==> src/rtl/d_miss_queue.sv <==
// rtl/d_miss_queue.sv - non-blocking D_cache miss queue with duplicate merge and in-order L2 issue/fill
module d_miss_queue #(
    parameter int DEPTH  = 4,
    parameter int ADDR_W = 64,
    parameter int DATA_W = 64
) (
    input  logic                       clk,
    input  logic                       reset,
    input  logic                       miss_valid,
    input  logic [ADDR_W-1:0]          miss_address,
    output logic                       miss_ready,
    output logic                       l2_req_valid,
    output logic [ADDR_W-1:0]          l2_req_address,
    input  logic                       l2_req_ready,
    input  logic                       l2_resp_valid,
    input  logic [DATA_W-1:0]          l2_resp_data,
    output logic [DATA_W-1:0]          cache_in,
    output logic [ADDR_W-1:0]          cache_address,
    output logic                       cache_in_start,
    output logic [$clog2(DEPTH+1)-1:0] count,
    output logic                       resp_error
);
    localparam int PW = $clog2(DEPTH);
    localparam int CW = $clog2(DEPTH+1);

    typedef enum logic [1:0] {S_FREE, S_PEND, S_WAIT} state_t;

    state_t            r_state [DEPTH];
    logic [ADDR_W-1:0] r_addr  [DEPTH];
    logic [PW-1:0]     r_alloc_ptr;
    logic [PW-1:0]     r_issue_ptr;
    logic [PW-1:0]     r_retire_ptr;
    logic [CW-1:0]     r_count;
    logic [DATA_W-1:0] r_cache_in;
    logic [ADDR_W-1:0] r_cache_address;
    logic              r_cache_in_start;
    logic              r_resp_error;

    logic w_hit;
    logic w_alloc;
    logic w_issue;
    logic w_retire;

    // A retiring entry still counts as a hit this cycle, so its duplicate is merged rather than re-fetched.
    always_comb begin
        w_hit = 1'b0;
        for (int i = 0; i < DEPTH; i++) begin
            if (r_state[i] != S_FREE && r_addr[i] == miss_address) begin
                w_hit = 1'b1;
            end
        end
    end

    assign miss_ready     = (r_count < CW'(DEPTH));
    assign w_alloc        = miss_valid && miss_ready && !w_hit;
    assign l2_req_valid   = (r_state[r_issue_ptr] == S_PEND);
    assign l2_req_address = r_addr[r_issue_ptr];
    assign w_issue        = l2_req_valid && l2_req_ready;
    assign w_retire       = l2_resp_valid && (r_state[r_retire_ptr] == S_WAIT);

    always_ff @(posedge clk) begin
        if (reset) begin
            for (int i = 0; i < DEPTH; i++) begin
                r_state[i] <= S_FREE;
            end
            r_alloc_ptr      <= '0;
            r_issue_ptr      <= '0;
            r_retire_ptr     <= '0;
            r_count          <= '0;
            r_cache_in       <= '0;
            r_cache_address  <= '0;
            r_cache_in_start <= 1'b0;
            r_resp_error     <= 1'b0;
        end else begin
            // alloc, issue and retire always touch distinct entries, so their updates never collide
            if (w_alloc) begin
                r_state[r_alloc_ptr] <= S_PEND;
                r_alloc_ptr          <= r_alloc_ptr + PW'(1);
            end
            if (w_issue) begin
                r_state[r_issue_ptr] <= S_WAIT;
                r_issue_ptr          <= r_issue_ptr + PW'(1);
            end
            if (w_retire) begin
                r_state[r_retire_ptr] <= S_FREE;
                r_retire_ptr          <= r_retire_ptr + PW'(1);
                r_cache_in            <= l2_resp_data;
                r_cache_address       <= r_addr[r_retire_ptr];
            end
            r_count          <= r_count + CW'(w_alloc) - CW'(w_retire);
            r_cache_in_start <= w_retire;
            if (l2_resp_valid && !w_retire) begin
                r_resp_error <= 1'b1;
            end
        end
    end

    always_ff @(posedge clk) begin
        if (w_alloc) begin
            r_addr[r_alloc_ptr] <= miss_address;
        end
    end

    assign count          = r_count;
    assign cache_in       = r_cache_in;
    assign cache_address  = r_cache_address;
    assign cache_in_start = r_cache_in_start;
    assign resp_error     = r_resp_error;
endmodule

==> config.mk <==
export PLATFORM = asap7
export DESIGN_NAME = d_miss_queue
export DESIGN_NICKNAME = d
export VERILOG_FILES = /design/src/rtl/d_miss_queue.sv
export SDC_FILE = /design/constraint.sdc
export NUM_CORES = 1
export LEC_CHECK = 0
export BUFFER_PORTS_ARGS = -buffer_cell BUFx4_ASAP7_75t_R
export CAP_MARGIN = 10
export CORE_MARGIN = 2
export CORE_UTILIZATION = 60
export CORNER = BC
export CTS_BUF_LIST = BUFx8_ASAP7_75t_R
export CTS_CLUSTER_SIZE = 25
export DETAILED_ROUTE_END_ITERATION = 10
export PLACE_DENSITY_LB_ADDON = 0.1
export REMOVE_ABC_BUFFERS = 1
export SYNTH_ARGS = -nofsm -noshare
export SYNTH_HDL_FRONTEND = slang
export SYNTH_SLANG_ARGS = --single-unit
export TNS_END_PERCENT = 30
==> constraint.sdc <==
# times in ps, capacitances in fF
create_clock -name clk -period 640 [get_ports clk]
set_input_delay 32 -clock clk [delete_from_list [all_inputs] [get_ports clk]]
set_output_delay 32 -clock clk [all_outputs]
set_load 5 [all_outputs]
==> After elaboration in Yosys (flattened, before gate mapping) <==
Memories as Yosys holds them, arrays and structs flattened. A register that Yosys moved wholly into a read port is not among the register bits.
Index checks and enable logic that the tools add are counted.
{ "op_classes": {"muxes": 31, "eq_ne": 6, "n_reduce_logical": 18, "add_sub_neg": 5, "magnitude_cmp": 1} }
{ "ops": {"columns": ["cell", "n"], "rows": [
  ["$eq 64x64->1", 4],
  ["$mux 2", 12],
  ["$mux 1", 19],
  ["$logic_and 1x1->1", 9],
  ["$reduce_bool 2->1", 4],
  ["$add 2x1->2 const B", 3],
  ["$reduce_or 2->1", 3],
  ["$add 3x1->3", 1],
  ["$lt 3x3->1 const B", 1],
  ["$sub 3x1->3", 1],
  ["$eq 2x1->1 const B", 1],
  ["$eq 2x2->1 const B", 1],
  ["$logic_not 1->1", 2]
]} }
{ "totals": {"ram_bits": 264, "mem_count": 2, "output_inout_bits": 199, "register_bits": 75} }
{ "memory_table": {"columns": ["name", "words", "width", "rd", "rd_ports_with_merged_regs", "write_ports", "line", "rtl"], "rows": [
  ["r_addr", 4, 64, 6, 2, 1, "29", "logic [ADDR_W-1:0] r_addr [DEPTH];"],
  ["r_state", 4, 2, 6, 2, 4, "28", "state_t r_state [DEPTH];"]
]} }

==> Logic depth before layout (Yosys ltp) <==
Gate-level depths: netlist (run 1).
{ "depth": {"word_depth": 13, "mapped_depth": 15} }

==> Least setup slack after synthesis (run 1) <==
OpenSTA, ideal clock, no wires.
{ "synth_path": {"path_kind": "input to register", "from": "input miss_address[13]", "to": "register r_count[2], in the netlist count[2]", "arrival_ps": 348.2, "setup_time_ps": 15.0, "slack_ps": 276.7, "path_stages": 15, "cell_sequence": "BUFx3 > XOR2x2 > AND4x1 > AND5x1 > AND4x1 > AND4x2 > NOR3x2 > BUFx3 > BUFx3 > AND3x1 > OAI21x1 > FAx1 > XNOR2x2 > XNOR2x2 > AND2x2"} }
{ "synth_between": {"elab_chain_cells": 10, "word_cells_on_any_way": 16} }
{ "synth_lines": {"columns": ["element", "line", "rtl"], "rows": [
  ["start, declared", "10", "input logic [ADDR_W-1:0] miss_address,"],
  ["$eq 64x64->1", "48", "if (r_state[i] != S_FREE && r_addr[i] == miss_address) begin"],
  ["$logic_and 1x1->1", "48", null],
  ["$mux 1 (3 in a row)", "48", null],
  ["$mux 1 (*)", "48", null],
  ["$logic_not 1->1 (*)", "55", "assign w_alloc = miss_valid && miss_ready && !w_hit;"],
  ["$logic_and 1x1->1 (*)", "55", null],
  ["$add 3x1->3 (*)", "90", "r_count <= r_count + CW'(w_alloc) - CW'(w_retire);"],
  ["$sub 3x1->3 (*)", "90", null],
  ["end signal, assigned", "90", null],
  ["end, declared", "33", "logic [CW-1:0] r_count;"]
]} }
Every way passes the cells marked *; elsewhere a longest branch is shown, timed or not.
A chain may end at the register's enable or synchronous reset.

==> results by group, run 1 <==
Logic synthesis
  • Post-Syn Instances: slightly below 3k
  • Post-Syn Area: about 350 um^2
  • Synthesized area per cell: between 0.1 and 0.15 um^2
  • Seq cells post-synth: around 410
  • Async set-reset flop share out of synthesis: 0%
  • Synth cell types: 42
  • Most used DFF post-synth: DFFHQNx1
  • Sequential element share of the synthesized area: about a third
  • Synthesis Warnings: 1

Timing
  • F_max: ~2100 MHz
  • Relative slew slack: 22.4%
  • Worst clock skew: 6.06 ps
  • Worst-Margin Slew: about 250 ps
  • Slew Viols, Final: 0
  • Final period util: between 70% and 80%
  • Final Critical Period: between 400 and 500 ps
  • RSZ-0062 raised after global routing: false
  • Final hold violation count: 0
  • Worst setup margin: about 170 ps
  • Final-report setup violation count: 0
  • Worst Hold Slack: approximately 5.2 ps

Layout
  • Post-route cell area: approximately 390 um^2
  • Total Nets Final: around 3.4k
  • Finished Layout Cells: 3460
  • Area Overhead vs Synth: 13.0%
  • Inserted Diodes: 0
  • Number of fill cells: roughly 3k
  • Share of cells above drive strength 1: a little under two fifths

Routing
  • Routed wire per std cell: between 3 and 4 um
  • Via-to-Cell Ratio: roughly 8.7
  • Total Routed Length: 11400 um
  • Post-DRT Antenna Nets: 0
  • Via count: about 30k
  • Drc violations: 0
  • 1st-iter DRT viols: 939
  • Drt pass-1 iters: 5

Worst setup path
  • WP data required: between 700 and 800 ps
  • CP max FO: 47
  • Crit path from: r_addr[2][1]
  • Critical Path Start Type: flop
  • Data arrival, critical path: approximately 530 ps
  • Critical path capture point type: flop
  • Setup Crit Path Kind: reg2reg
  • Reg2Reg Launch Point: r_addr[2][1]

Placed design
  • Half-perimeter wire length after placement: between 7000 and 8000 um
  • Port Buf Inserts: approximately 330
  • Placed cells: between 3k and 4k
  • Routability cong.: between 0.7 and 0.8
  • Post-Place Worst Slack: approximately 210 ps
  • DP Area: between 300 and 400 um^2

Pwr
  • Logic gate share of total power: 43.6%
  • VDD IR max: 0.00356 V
  • Pwr Total: a little over 5 mW
  • Switching share of power: a little under two fifths
  • Switch Pwr: between 1.5 and 2 mW
  • Clock power share: between 10% and 20%
  • Static leakage: about 250 nW
  • Sequential power share: around two fifths
  • Power per cell area: 12900 nW/um^2
  • Internal power component: 3.13 mW

Min path
  • Hold Crit Class: in2reg
  • Hold_sp: reset

Job
  • Max-cap viol count: 0

GRT
  • First-pass GRT wire length: 16200 um
  • GR Util All Layers: 16.5%
  • Largest net degree at the start of global routing: 92
  • Vias in the first global route: 26.4k
  • Grt ovf: 0

CTS
  • Clock Pin Slew Worst Setup and Hold Paths: ~13 ps
  • H-Tree Depth: 2
  • Num CTS Buffers: 48
  • TritonCTS clock tree: built
  • CTS Sinks: a little over 400
  • Clk Latency, worst-skew pair: around 70 ps
  • Clock buffer depth: 3
  • Root Driver: BUFx8

Floorplan
  • # IOs: 332
  • Die Span Y: between 20 and 30 um
  • Die extent in x: 28.0 um
  • Core Footprint: roughly 570 um^2
  • Die ar.: approximately 790 um^2
  • FP Rows: between 80 and 90
  • Initial Utilization: 60.9%

Status
  • Status: complete, no violations
-- routing by layer --
| metal | vias up | GRT usage, % | routed length [um] |
|---|---|---|---|
| M1 | 10700 | - | - |
| M2 | 15800 | 35.3 | 3520 |
| M3 | 3092 | 32.7 | 5280 |
| M4 | 485 | 6.99 | 1940 |
| M5 | 18 | 5.47 | 618 |
| M6 | 3 | 0.100 | 19 |
| M7 | - | 0.0494 | 3 |
-- worst paths after layout --
kind / slack [ps] / endpoint / cells past startpoint
hold / removal: 5 / r_state[0][0] / 4
setup reg to reg: 174 / r_addr[2][61] / 9
hold reg to reg: 42 / r_alloc_ptr[1] / 1
setup / recovery: 174 / r_addr[2][61] / 9
-- power by group through the flow --
stage          Clock (mW)  Combinational, mW  Sequential [mW]
6_report            0.822               2.20             2.02
5_1_grt             0.849               2.26             2.03
4_1_cts             0.817               2.17             2.01
3_5_place_dp            0               2.13             2.04
3_3_place_gp            0               2.12             2.04
2_1_floorplan           0               1.70             1.95
-- cells in the mapped netlist (2+ instances only) --
master	count	area [um^2]
AOI21x1	14	1.63
NAND2x1	225	19.7
AND5x1	7	0.816
OR3x1	75	6.56
AO221x1	14	2.04
NOR2x1	71	6.21
NAND3x1	2	0.321
AOI221x1	6	1.22
AO22x1	37	4.86
AND3x1	275	24.1
AOI211x1	2	0.350
AND2x2	13	1.14
AO21x1	345	30.2
BUFx12f	4	1.05
AND3x2	4	0.408
BUFx3	25	2.19
OR2x2	85	7.44
OAI22x1	24	3.50
DFFHQNx1	407	119
OA22x2	34	4.96
XOR2x2	55	8.82
OR4x1	20	2.04
INVx1	429	18.8
BUFx4f	10	1.17
AOI22x1	35	5.10
XNOR2x2	20	3.21
AO21x2	42	4.29
OA222x2	3	0.525
BUFx2	218	15.9
NAND2x2	2	0.292
OA21x2	10	1.02
AND4x1	44	4.49
BUFx6f	26	3.79
OA211x2	328	38.3
NOR3x1	3	0.481
OR5x1	2	0.233
-- placed cells by master, fill, tap and decap left out, drive strengths merged --
cell    instances
OR3            75
AND4           45
OA222           3
AND5            7
XOR2           55
AO222           1
INV           456
NOR2           71
DFFHQN        407
NAND2         227
AO22           37
OA22           34
AND2           13
FA              1
AO21          387
NOR3            4
AOI22          35
AND3          279
AOI221          6
BUF           618
AOI21          14
AO221          14
OR5             2
XNOR2          20
OR2            85
OA21           10
OAI22          24
OAI21           1
OR4            20
AOI211          2
OA211         328
NAND3           2
AO33            1
-- critical path, stage by stage, from the launching register on --
cell and delay [ps]:
DFFHQNx1 49, XOR2x2 31, AND4x1 24, AND5x1 30
AND4x1 23, AND4x2 32, NOR3x2 46, NAND2x2 71
BUFx6f 31, AO21x2 33
-- area by class of cell --
cell class / instances / area, um^2 / share of cell area, %
clock buffer: 63 / 11.0 / 2.81
clock inverter: 27 / 1.34 / 0.343
inverter: 429 / 18.8 / 4.80
multi-input combinational: 1803 / 185 / 47.3
sequential: 407 / 119 / 30.3
tap: 176 / 5.13 / 1.31
timing repair buffer: 555 / 51.2 / 13.1
-- logic make-up (layout without fill, tap and decap cells) --
kind of cell / count (synthesis) / in the layout / share of synthesized area (%)
DFF: 407 / 407 / 34.2
and+or+nand+nor: 830 / 830 / 21.5
buffers and inverters: 712 / 1074 / 12.4
AOI/OAI and AO/OA: 897 / 897 / 28.4
adders and majority gates: 1 / 1 / 0.0589
xor gates and xnor gates: 75 / 75 / 3.47
-- timing repair --
item | 4_1_cts | 5_1_grt
hold buffers | 195 | 0
hold endpoints to repair | 296 | 0
setup buffers | 0 | 0
setup endpoints to repair | 0 | 0
gates resized for setup | 0 | 0
-- sequential cells by signal, summed over array words and instances (netlist names), named ones only --
register and cells:
count 3, resp_error 1, r_alloc_ptr 2, r_addr 256, cache_in 64, cache_in_start 1
r_issue_ptr 2, r_retire_ptr 2, cache_address 64, r_state 8
-- per-stage QoR --
| stage | TNS [ps] | utilization, % |
|---|---|---|
| floorplan | -22323 | - |
| global placement | 0 | 64.0 |
| detailed placement | 0 | 64.1 |
| CTS | 0 | 68.7 |
| global route | 0 | 68.7 |
| finish | 0 | 68.7 |
(Power assumes the default switching activity.)
==> run 2, diff against run 1 <==
- clock period: 640 -> 485 ps (I/O delays scaled with it)
==> run 2 against run 1 <==
Against the previous run:
- setup slack worse by 100 ps
- clock-buffer cell count increased by 1
- critical path depth stayed put
- utilization is 0.53 points higher
- worst hold slack got worse by 3.9 ps
- design area rose by 0.78%
- cell count is 1.1% higher
- clock power increased by 34%
- clock skew rose by 0.28 ps
- flip-flop and latch count did not move
- maximum frequency up 13%
- critical endpoint is now r_addr[2][31]
==> results by group, run 2 (same netlist as run 1, synthesis figures left out) <==
Status
  • Status: complete, no violations (unchanged)

Layout
  • Multi-input logic area: 185 um^2 (unchanged)
  • Total Nets Final: 3418 (was 3378)
  • Largest reg by FF count: r_addr (unchanged)
  • Share of cells above drive strength 1: 38.4% (was 37.5%)
  • Number of fill cells: 2990 (was 2975)
  • Inserted Diodes: 0 (unchanged)
  • Largest register FFs: 256 (unchanged)
  • Most common cell after layout, fill and taps aside: INVx1 (unchanged)
  • Most frequent cells in the layout: 444 x INVx1, 405 x DFFHQNx1, 345 x AO21x1, 331 x BUFx4, 328 x OA211x2 (was 447 x INVx1, 405 x DFFHQNx1, 345 x AO21x1, 331 x BUFx4, 328 x OA211x2)
  • Area occupied by registers: 119 um^2 (unchanged)
  • Area Overhead vs Synth: 13.8% (was 13.0%)

Timing
  • Worst-Margin Slew: 272 ps (was 248 ps)
  • Worst setup margin: 74.4 ps (was 174 ps)
  • Relative slew slack: 15.1% (was 22.4%)
  • Slew Viols, Final: 0 (unchanged)
  • Setup TNS: 0 ps (unchanged)
  • Worst clock skew: 6.34 ps (was 6.06 ps)
  • Final Critical Period: 411 ps (was 466 ps)
  • Final hold violation count: 0 (unchanged)
  • F_max: 2440 MHz (was 2150 MHz)
  • Final period util: 84.7% (was 72.8%)
  • Final-report setup violation count: 0 (unchanged)
  • Worst Hold Slack: 1.36 ps (was 5.25 ps)
  • RSZ-0062 raised after global routing: false (unchanged)

CTS
  • Num CTS Buffers: 48 (unchanged)
  • CTS Sinks: 407 (unchanged)
  • H-Tree Depth: 2 (unchanged)
  • CTS resizes: 0 (unchanged)
  • Clock Pin Slew Worst Setup and Hold Paths: 14 ps (was 13 ps)
  • Setup bufs post-CTS: 0 (unchanged)
  • Clk Latency, worst-skew pair: 72 ps (was 71 ps)
  • TritonCTS clock tree: built (unchanged)
  • Hold-fix buffers, CTS: 205 (was 195)
  • Clock buffer depth: 3 (unchanged)
  • Root Driver: BUFx8 (unchanged)

Pwr
  • Power per cell area: 16900 nW/um^2 (was 12900 nW/um^2)
  • VDD IR max: 0.00564 V (was 0.00356 V)
  • Logic gate share of total power: 43.7% (was 43.6%)
  • Sequential power share: 39.9% (was 40.1%)
  • Switching share of power: 37.9% (about the same)
  • Static leakage: 256 nW (was 254 nW)
  • Clock power share: 16.4% (was 16.3%)
  • Switch Pwr: 2.53 mW (was 1.91 mW)
  • Internal power component: 4.15 mW (was 3.13 mW)
  • Pwr Total: 6.68 mW (was 5.04 mW)

Placed design
  • Port Buf Inserts: 331 (unchanged)
  • Half-perimeter wire length after placement: 7930 um (was 7830 um)
  • Post-Place Worst Slack: 119 ps (was 211 ps)
  • Routability cong.: 0.714 (was 0.716)

Floorplan
  • # IOs: 332 (unchanged)
  • Core Footprint: 570 um^2 (unchanged)
  • FP Rows: 88 (unchanged)
  • Die extent in x: 28.0 um (unchanged)
  • Initial Utilization: 60.9% (unchanged)
  • Die Span Y: 28.0 um (unchanged)
  • Die ar.: 786 um^2 (unchanged)

Routing
  • Drc violations: 0 (unchanged)
  • Routed wire per std cell: 3.29 um (about the same)
  • Via-to-Cell Ratio: 8.70 (was 8.69)
  • Drt pass-1 iters: 5 (unchanged)
  • Total Routed Length: 11500 um (was 11400 um)
  • 1st-iter DRT viols: 1019 (was 939)
  • Post-DRT Antenna Nets: 0 (unchanged)
  • Via count: 30.4k (was 30.1k)

Worst setup path
  • CP max FO: 109 (was 47)
  • Slowest cell on crit path: DFFHQNx1 (was NAND2x2)
  • Critical path capture point type: flop (unchanged)
  • CP Cell Sequence: XOR2x2, AND4x1, AND5x1, AND4x1, AND4x2, NOR3x2, BUFx6f, AND3x1, AO21x2 (was XOR2x2, AND4x1, AND5x1, AND4x1, AND4x2, NOR3x2, NAND2x2, BUFx6f, AO21x2)
  • Critical Path Start Type: flop (unchanged)
  • Slowest cell delay on critical path: 51 ps (was 71 ps)
  • Setup Crit Path Kind: reg2reg (unchanged)
  • Most Frequent Cell on Critical Path: AND4x1 (unchanged)
  • Data arrival, critical path: 476 ps (was 527 ps)
  • WP data required: 550 ps (was 701 ps)

GRT
  • Grt ovf: 0 (unchanged)
  • Vias in the first global route: 26.3k (was 26.4k)
  • GR Util All Layers: 16.6% (was 16.5%)
  • Largest net degree at the start of global routing: 110 (was 92)
  • First-pass GRT wire length: 16300 um (was 16200 um)

Min path
  • Hold Crit Class: in2reg (unchanged)

Job
  • Max-cap viol count: 0 (unchanged)
## run 2: cell count changes in the layout (fill, tap and decap cells not counted)
cell,delta
BUFx8,+1
BUFx16f,-1
INVx3,-1
INVx1,-3
BUFx6f,+3
BUFx3,+7
BUFx2,+31
INVx4,+1
## run 2: area by class of cell
class	count	share of cell area, %
well taps	176	1.30
repair buffers	595	13.7
inverters	429	4.76
clock buffers	64	2.84
multi-input cells	1803	47.0
flip-flops and latches	407	30.1
clock inverters	24	0.310
## run 2: power by group through the flow
| stage | registers (mW) | clock network, mW | logic [mW] |
|---|---|---|---|
| floorplan | 2.58 | 0 | 2.24 |
| global placement | 2.68 | 0 | 2.80 |
| detailed placement | 2.68 | 0 | 2.82 |
| CTS | 2.64 | 1.09 | 2.87 |
| global route | 2.67 | 1.13 | 2.99 |
| finish | 2.67 | 1.10 | 2.92 |
## run 2: routing by layer
layer | GRT usage (%) | wire length (um) | vias up
M5 | 5.87 | 658 | 18
M4 | 6.90 | 1870 | 504
M6 | 0 | 17 | 2
M2 | 35.6 | 3610 | 16100
M1 | - | - | 10700
M7 | 0 | 3 | -
M3 | 32.8 | 5370 | 3088
## run 2: final timing paths
path                                  startpoint        endpoint  slack [ps]  depth (start not counted)
worst max register to register      r_addr[2][5]   r_addr[2][31]          74                          9
worst max-delay path                r_addr[2][5]   r_addr[2][31]          74                          9
worst min register to register    r_alloc_ptr[1]  r_alloc_ptr[1]          43                          1
worst min-delay path            miss_address[36]   r_addr[0][36]           1                          4
## run 2: through the flow
| step | utilization [%] | instances | instance area, um^2 |
|---|---|---|---|
| floorplan | - | 2639 | 323 |
| global placement | 64.2 | 3184 | 366 |
| detailed placement | 64.2 | 3184 | 366 |
| CTS | 69.0 | 3477 | 393 |
| global route | 69.3 | 3498 | 395 |
| finish | 69.3 | 3498 | 395 |
## run 2: critical path, delay by kind of cell, from the launching register on
| kind | cells | cell delay, ps |
|---|---|---|
| xor gates and xnor gates | 1 | 35 |
| and+or+nand+nor | 6 | 183 |
| buffers and inverters | 1 | 31 |
| DFF | 1 | 51 |
| AOI/OAI and AO/OA | 1 | 18 |
==> run 3, diff against run 2 <==
- clock period: 485 -> 430 ps (I/O delays scaled with it)
==> run 3 against run 2 <==
Against the previous run:
- the run now ends with negative setup slack unresolved
- global-route usage is 0.29 points higher
- first-iteration DRC count increased by 10%
- critical path depth increased by 1
- routed wire length increased by 1.4%
- total power rose by 12%
- via count grew 1.6%
- utilization increased by 0.36 points
- register-to-register slack got worse by 100 ps
- largest cell class unchanged
- highest routed layer is now M6
==> results by group, run 3 (same netlist as run 1, synthesis figures left out) <==
Status
  • Status: finished, violations left (was complete, no violations)
  • Failing checks: negative setup slack

Layout
  • Area occupied by registers: 119 um^2 (unchanged)
  • Inserted Diodes: 0 (unchanged)
  • Most frequent cells in the layout: 453 x INVx1, 405 x DFFHQNx1, 345 x AO21x1, 331 x BUFx4, 328 x OA211x2 (was 444 x INVx1, 405 x DFFHQNx1, 345 x AO21x1, 331 x BUFx4, 328 x OA211x2)
  • Area Overhead vs Synth: 14.4% (was 13.8%)
  • Post-route cell area: 397 um^2 (was 395 um^2)
  • Most common cell after layout, fill and taps aside: INVx1 (unchanged)
  • Total Nets Final: 3442 (was 3418)
  • Multi-input logic area: 186 um^2 (was 185 um^2)
  • Finished Layout Cells: 3518 (was 3498)
  • Largest register FFs: 256 (unchanged)
  • Number of fill cells: 2948 (was 2990)
  • Largest reg by FF count: r_addr (unchanged)
  • Share of cells above drive strength 1: 38.4% (about the same)

Timing
  • F_max: 2190 MHz (was 2440 MHz)
  • Worst-Margin Slew: 277 ps (was 272 ps)
  • Setup TNS: -977 ps (was 0 ps)
  • Final hold violation count: 0 (unchanged)
  • Final period util: 106% (was 84.7%)
  • Worst clock skew: 5.32 ps (was 6.34 ps)
  • Worst setup margin: -26.2 ps (was 74.4 ps)
  • Final-report setup violation count: 61 (was 0)
  • Relative slew slack: 13.4% (was 15.1%)
  • Worst Hold Slack: 2.29 ps (was 1.36 ps)
  • Slew Viols, Final: 0 (unchanged)
  • Final Critical Period: 456 ps (was 411 ps)

Floorplan
  • Die extent in x: 28.0 um (unchanged)
  • Core Footprint: 570 um^2 (unchanged)
  • Die Span Y: 28.0 um (unchanged)
  • FP Rows: 88 (unchanged)
  • # IOs: 332 (unchanged)
  • Initial Utilization: 60.9% (unchanged)
  • Die ar.: 786 um^2 (unchanged)

Worst setup path
  • Data arrival, critical path: 510 ps (was 476 ps)
  • WP data required: 484 ps (was 550 ps)
  • Critical Path Start Type: flop (unchanged)
  • CP max FO: 74 (was 109)
  • Setup Crit Path Kind: reg2reg (unchanged)
  • Critical path capture point type: flop (unchanged)

CTS
  • Num CTS Buffers: 48 (unchanged)
  • Clock buffer depth: 3 (unchanged)
  • TritonCTS clock tree: built (unchanged)
  • Clock Pin Slew Worst Setup and Hold Paths: 12 ps (was 14 ps)
  • CTS Sinks: 407 (unchanged)
  • Root Driver: BUFx8 (unchanged)
  • H-Tree Depth: 2 (unchanged)
  • Clk Latency, worst-skew pair: 68 ps (was 72 ps)

Placed design
  • Routability cong.: 0.718 (was 0.714)
  • Half-perimeter wire length after placement: 7960 um (was 7930 um)
  • Port Buf Inserts: 331 (unchanged)
  • DP Area: 367 um^2 (was 366 um^2)
  • Placed cells: 3188 (was 3184)

Routing
  • Via count: 30.9k (was 30.4k)
  • M2 Wirelength: 3590 um (was 3610 um)
  • Post-DRT Antenna Nets: 0 (unchanged)
  • Drt pass-1 iters: 5 (unchanged)
  • Top layer in use: M6 (was M7)
  • Routed wire per std cell: 3.32 um (was 3.29 um)
  • M4 wire length: 2020 um (was 1870 um)
  • Via-to-Cell Ratio: 8.79 (was 8.70)
  • Drc violations: 0 (unchanged)
  • 1st-iter DRT viols: 1124 (was 1019)
  • Total Routed Length: 11700 um (was 11500 um)
  • M3 wire len: 5500 um (was 5370 um)

Pwr
  • VDD IR max: 0.00516 V (was 0.00564 V)
  • Power per cell area: 18800 nW/um^2 (was 16900 nW/um^2)
  • Static leakage: 259 nW (was 256 nW)

GRT
  • First-pass GRT wire length: 16600 um (was 16300 um)
  • GR Util All Layers: 16.9% (was 16.6%)
  • Vias in the first global route: 26.7k (was 26.3k)
  • Grt ovf: 0 (unchanged)
  • Largest net degree at the start of global routing: 200 (was 110)

Min path
  • Hold Crit Class: in2reg (unchanged)

Job
  • Max-cap viol count: 0 (unchanged)
-- run 3: cell count changes in the layout (fill, tap and decap cells not counted), moves of 2 or more --
cell	previous run	this run
BUFx2	226	237
BUFx6f	11	19
INVx1	444	453
BUFx8	64	56
INVx2	6	3
BUFx24	0	2
-- run 3: per-layer routing --
layer	track usage (%)	vias up
M2	36.1	16400
M4	7.36	473
M3	34.0	3266
M1	-	10800
M7	0	-
M5	4.86	18
M6	0.0695	0
-- run 3: worst max-delay path, stage by stage (launching register included) --
cell      delay, ps
DFFHQNx1         52
XOR2x2           33
AND4x1           27
AND5x1           31
AND4x1           26
AND4x2           36
NOR3x2           27
BUFx24           32
BUFx24           49
AND3x1           30
AOI21x1          10
-- run 3: layout make-up --
cell class                 instances  share of cell area, %
timing repair buffer             618                   14.5
clock inverter                    28                  0.323
multi-input combinational       1804                   46.8
clock buffer                      56                   2.47
tap                              176                   1.29
sequential                       407                   29.9
inverter                         429                   4.73
-- run 3: worst paths after layout --
path	from	endpoint	slack (ps)	cells past startpoint
worst max-delay path	r_addr[2][5]	r_addr[2][23]	-26	10
worst min-delay path	miss_address[20]	r_addr[0][20]	2	4
worst max register to register	r_addr[2][5]	r_addr[2][23]	-26	10
worst min register to register	r_alloc_ptr[1]	r_alloc_ptr[1]	43	1
-- run 3: report_power, final --
part	internal (mW)	total, mW	switching (mW)
clock network	0.600	1.14	0.538
logic	1.70	3.33	1.62
registers	2.32	3.01	0.691
total	4.62	7.47	2.85
-- run 3: metrics by stage --
stage	util, %	power (mW)	worst slack (ps)
floorplan	-	5.44	-355
global placement	64.4	6.19	47.7
detailed placement	64.4	6.22	45.6
CTS	69.4	7.37	48.6
global route	69.6	7.61	-15.7
finish	69.6	7.47	-26.2
-- run 3: what timing repair did --
item	in CTS	in global routing
gates resized for setup	0	1
hold buffers	235	2
setup buffers	0	6
hold endpoints to repair	323	2
setup endpoints to repair	0	120
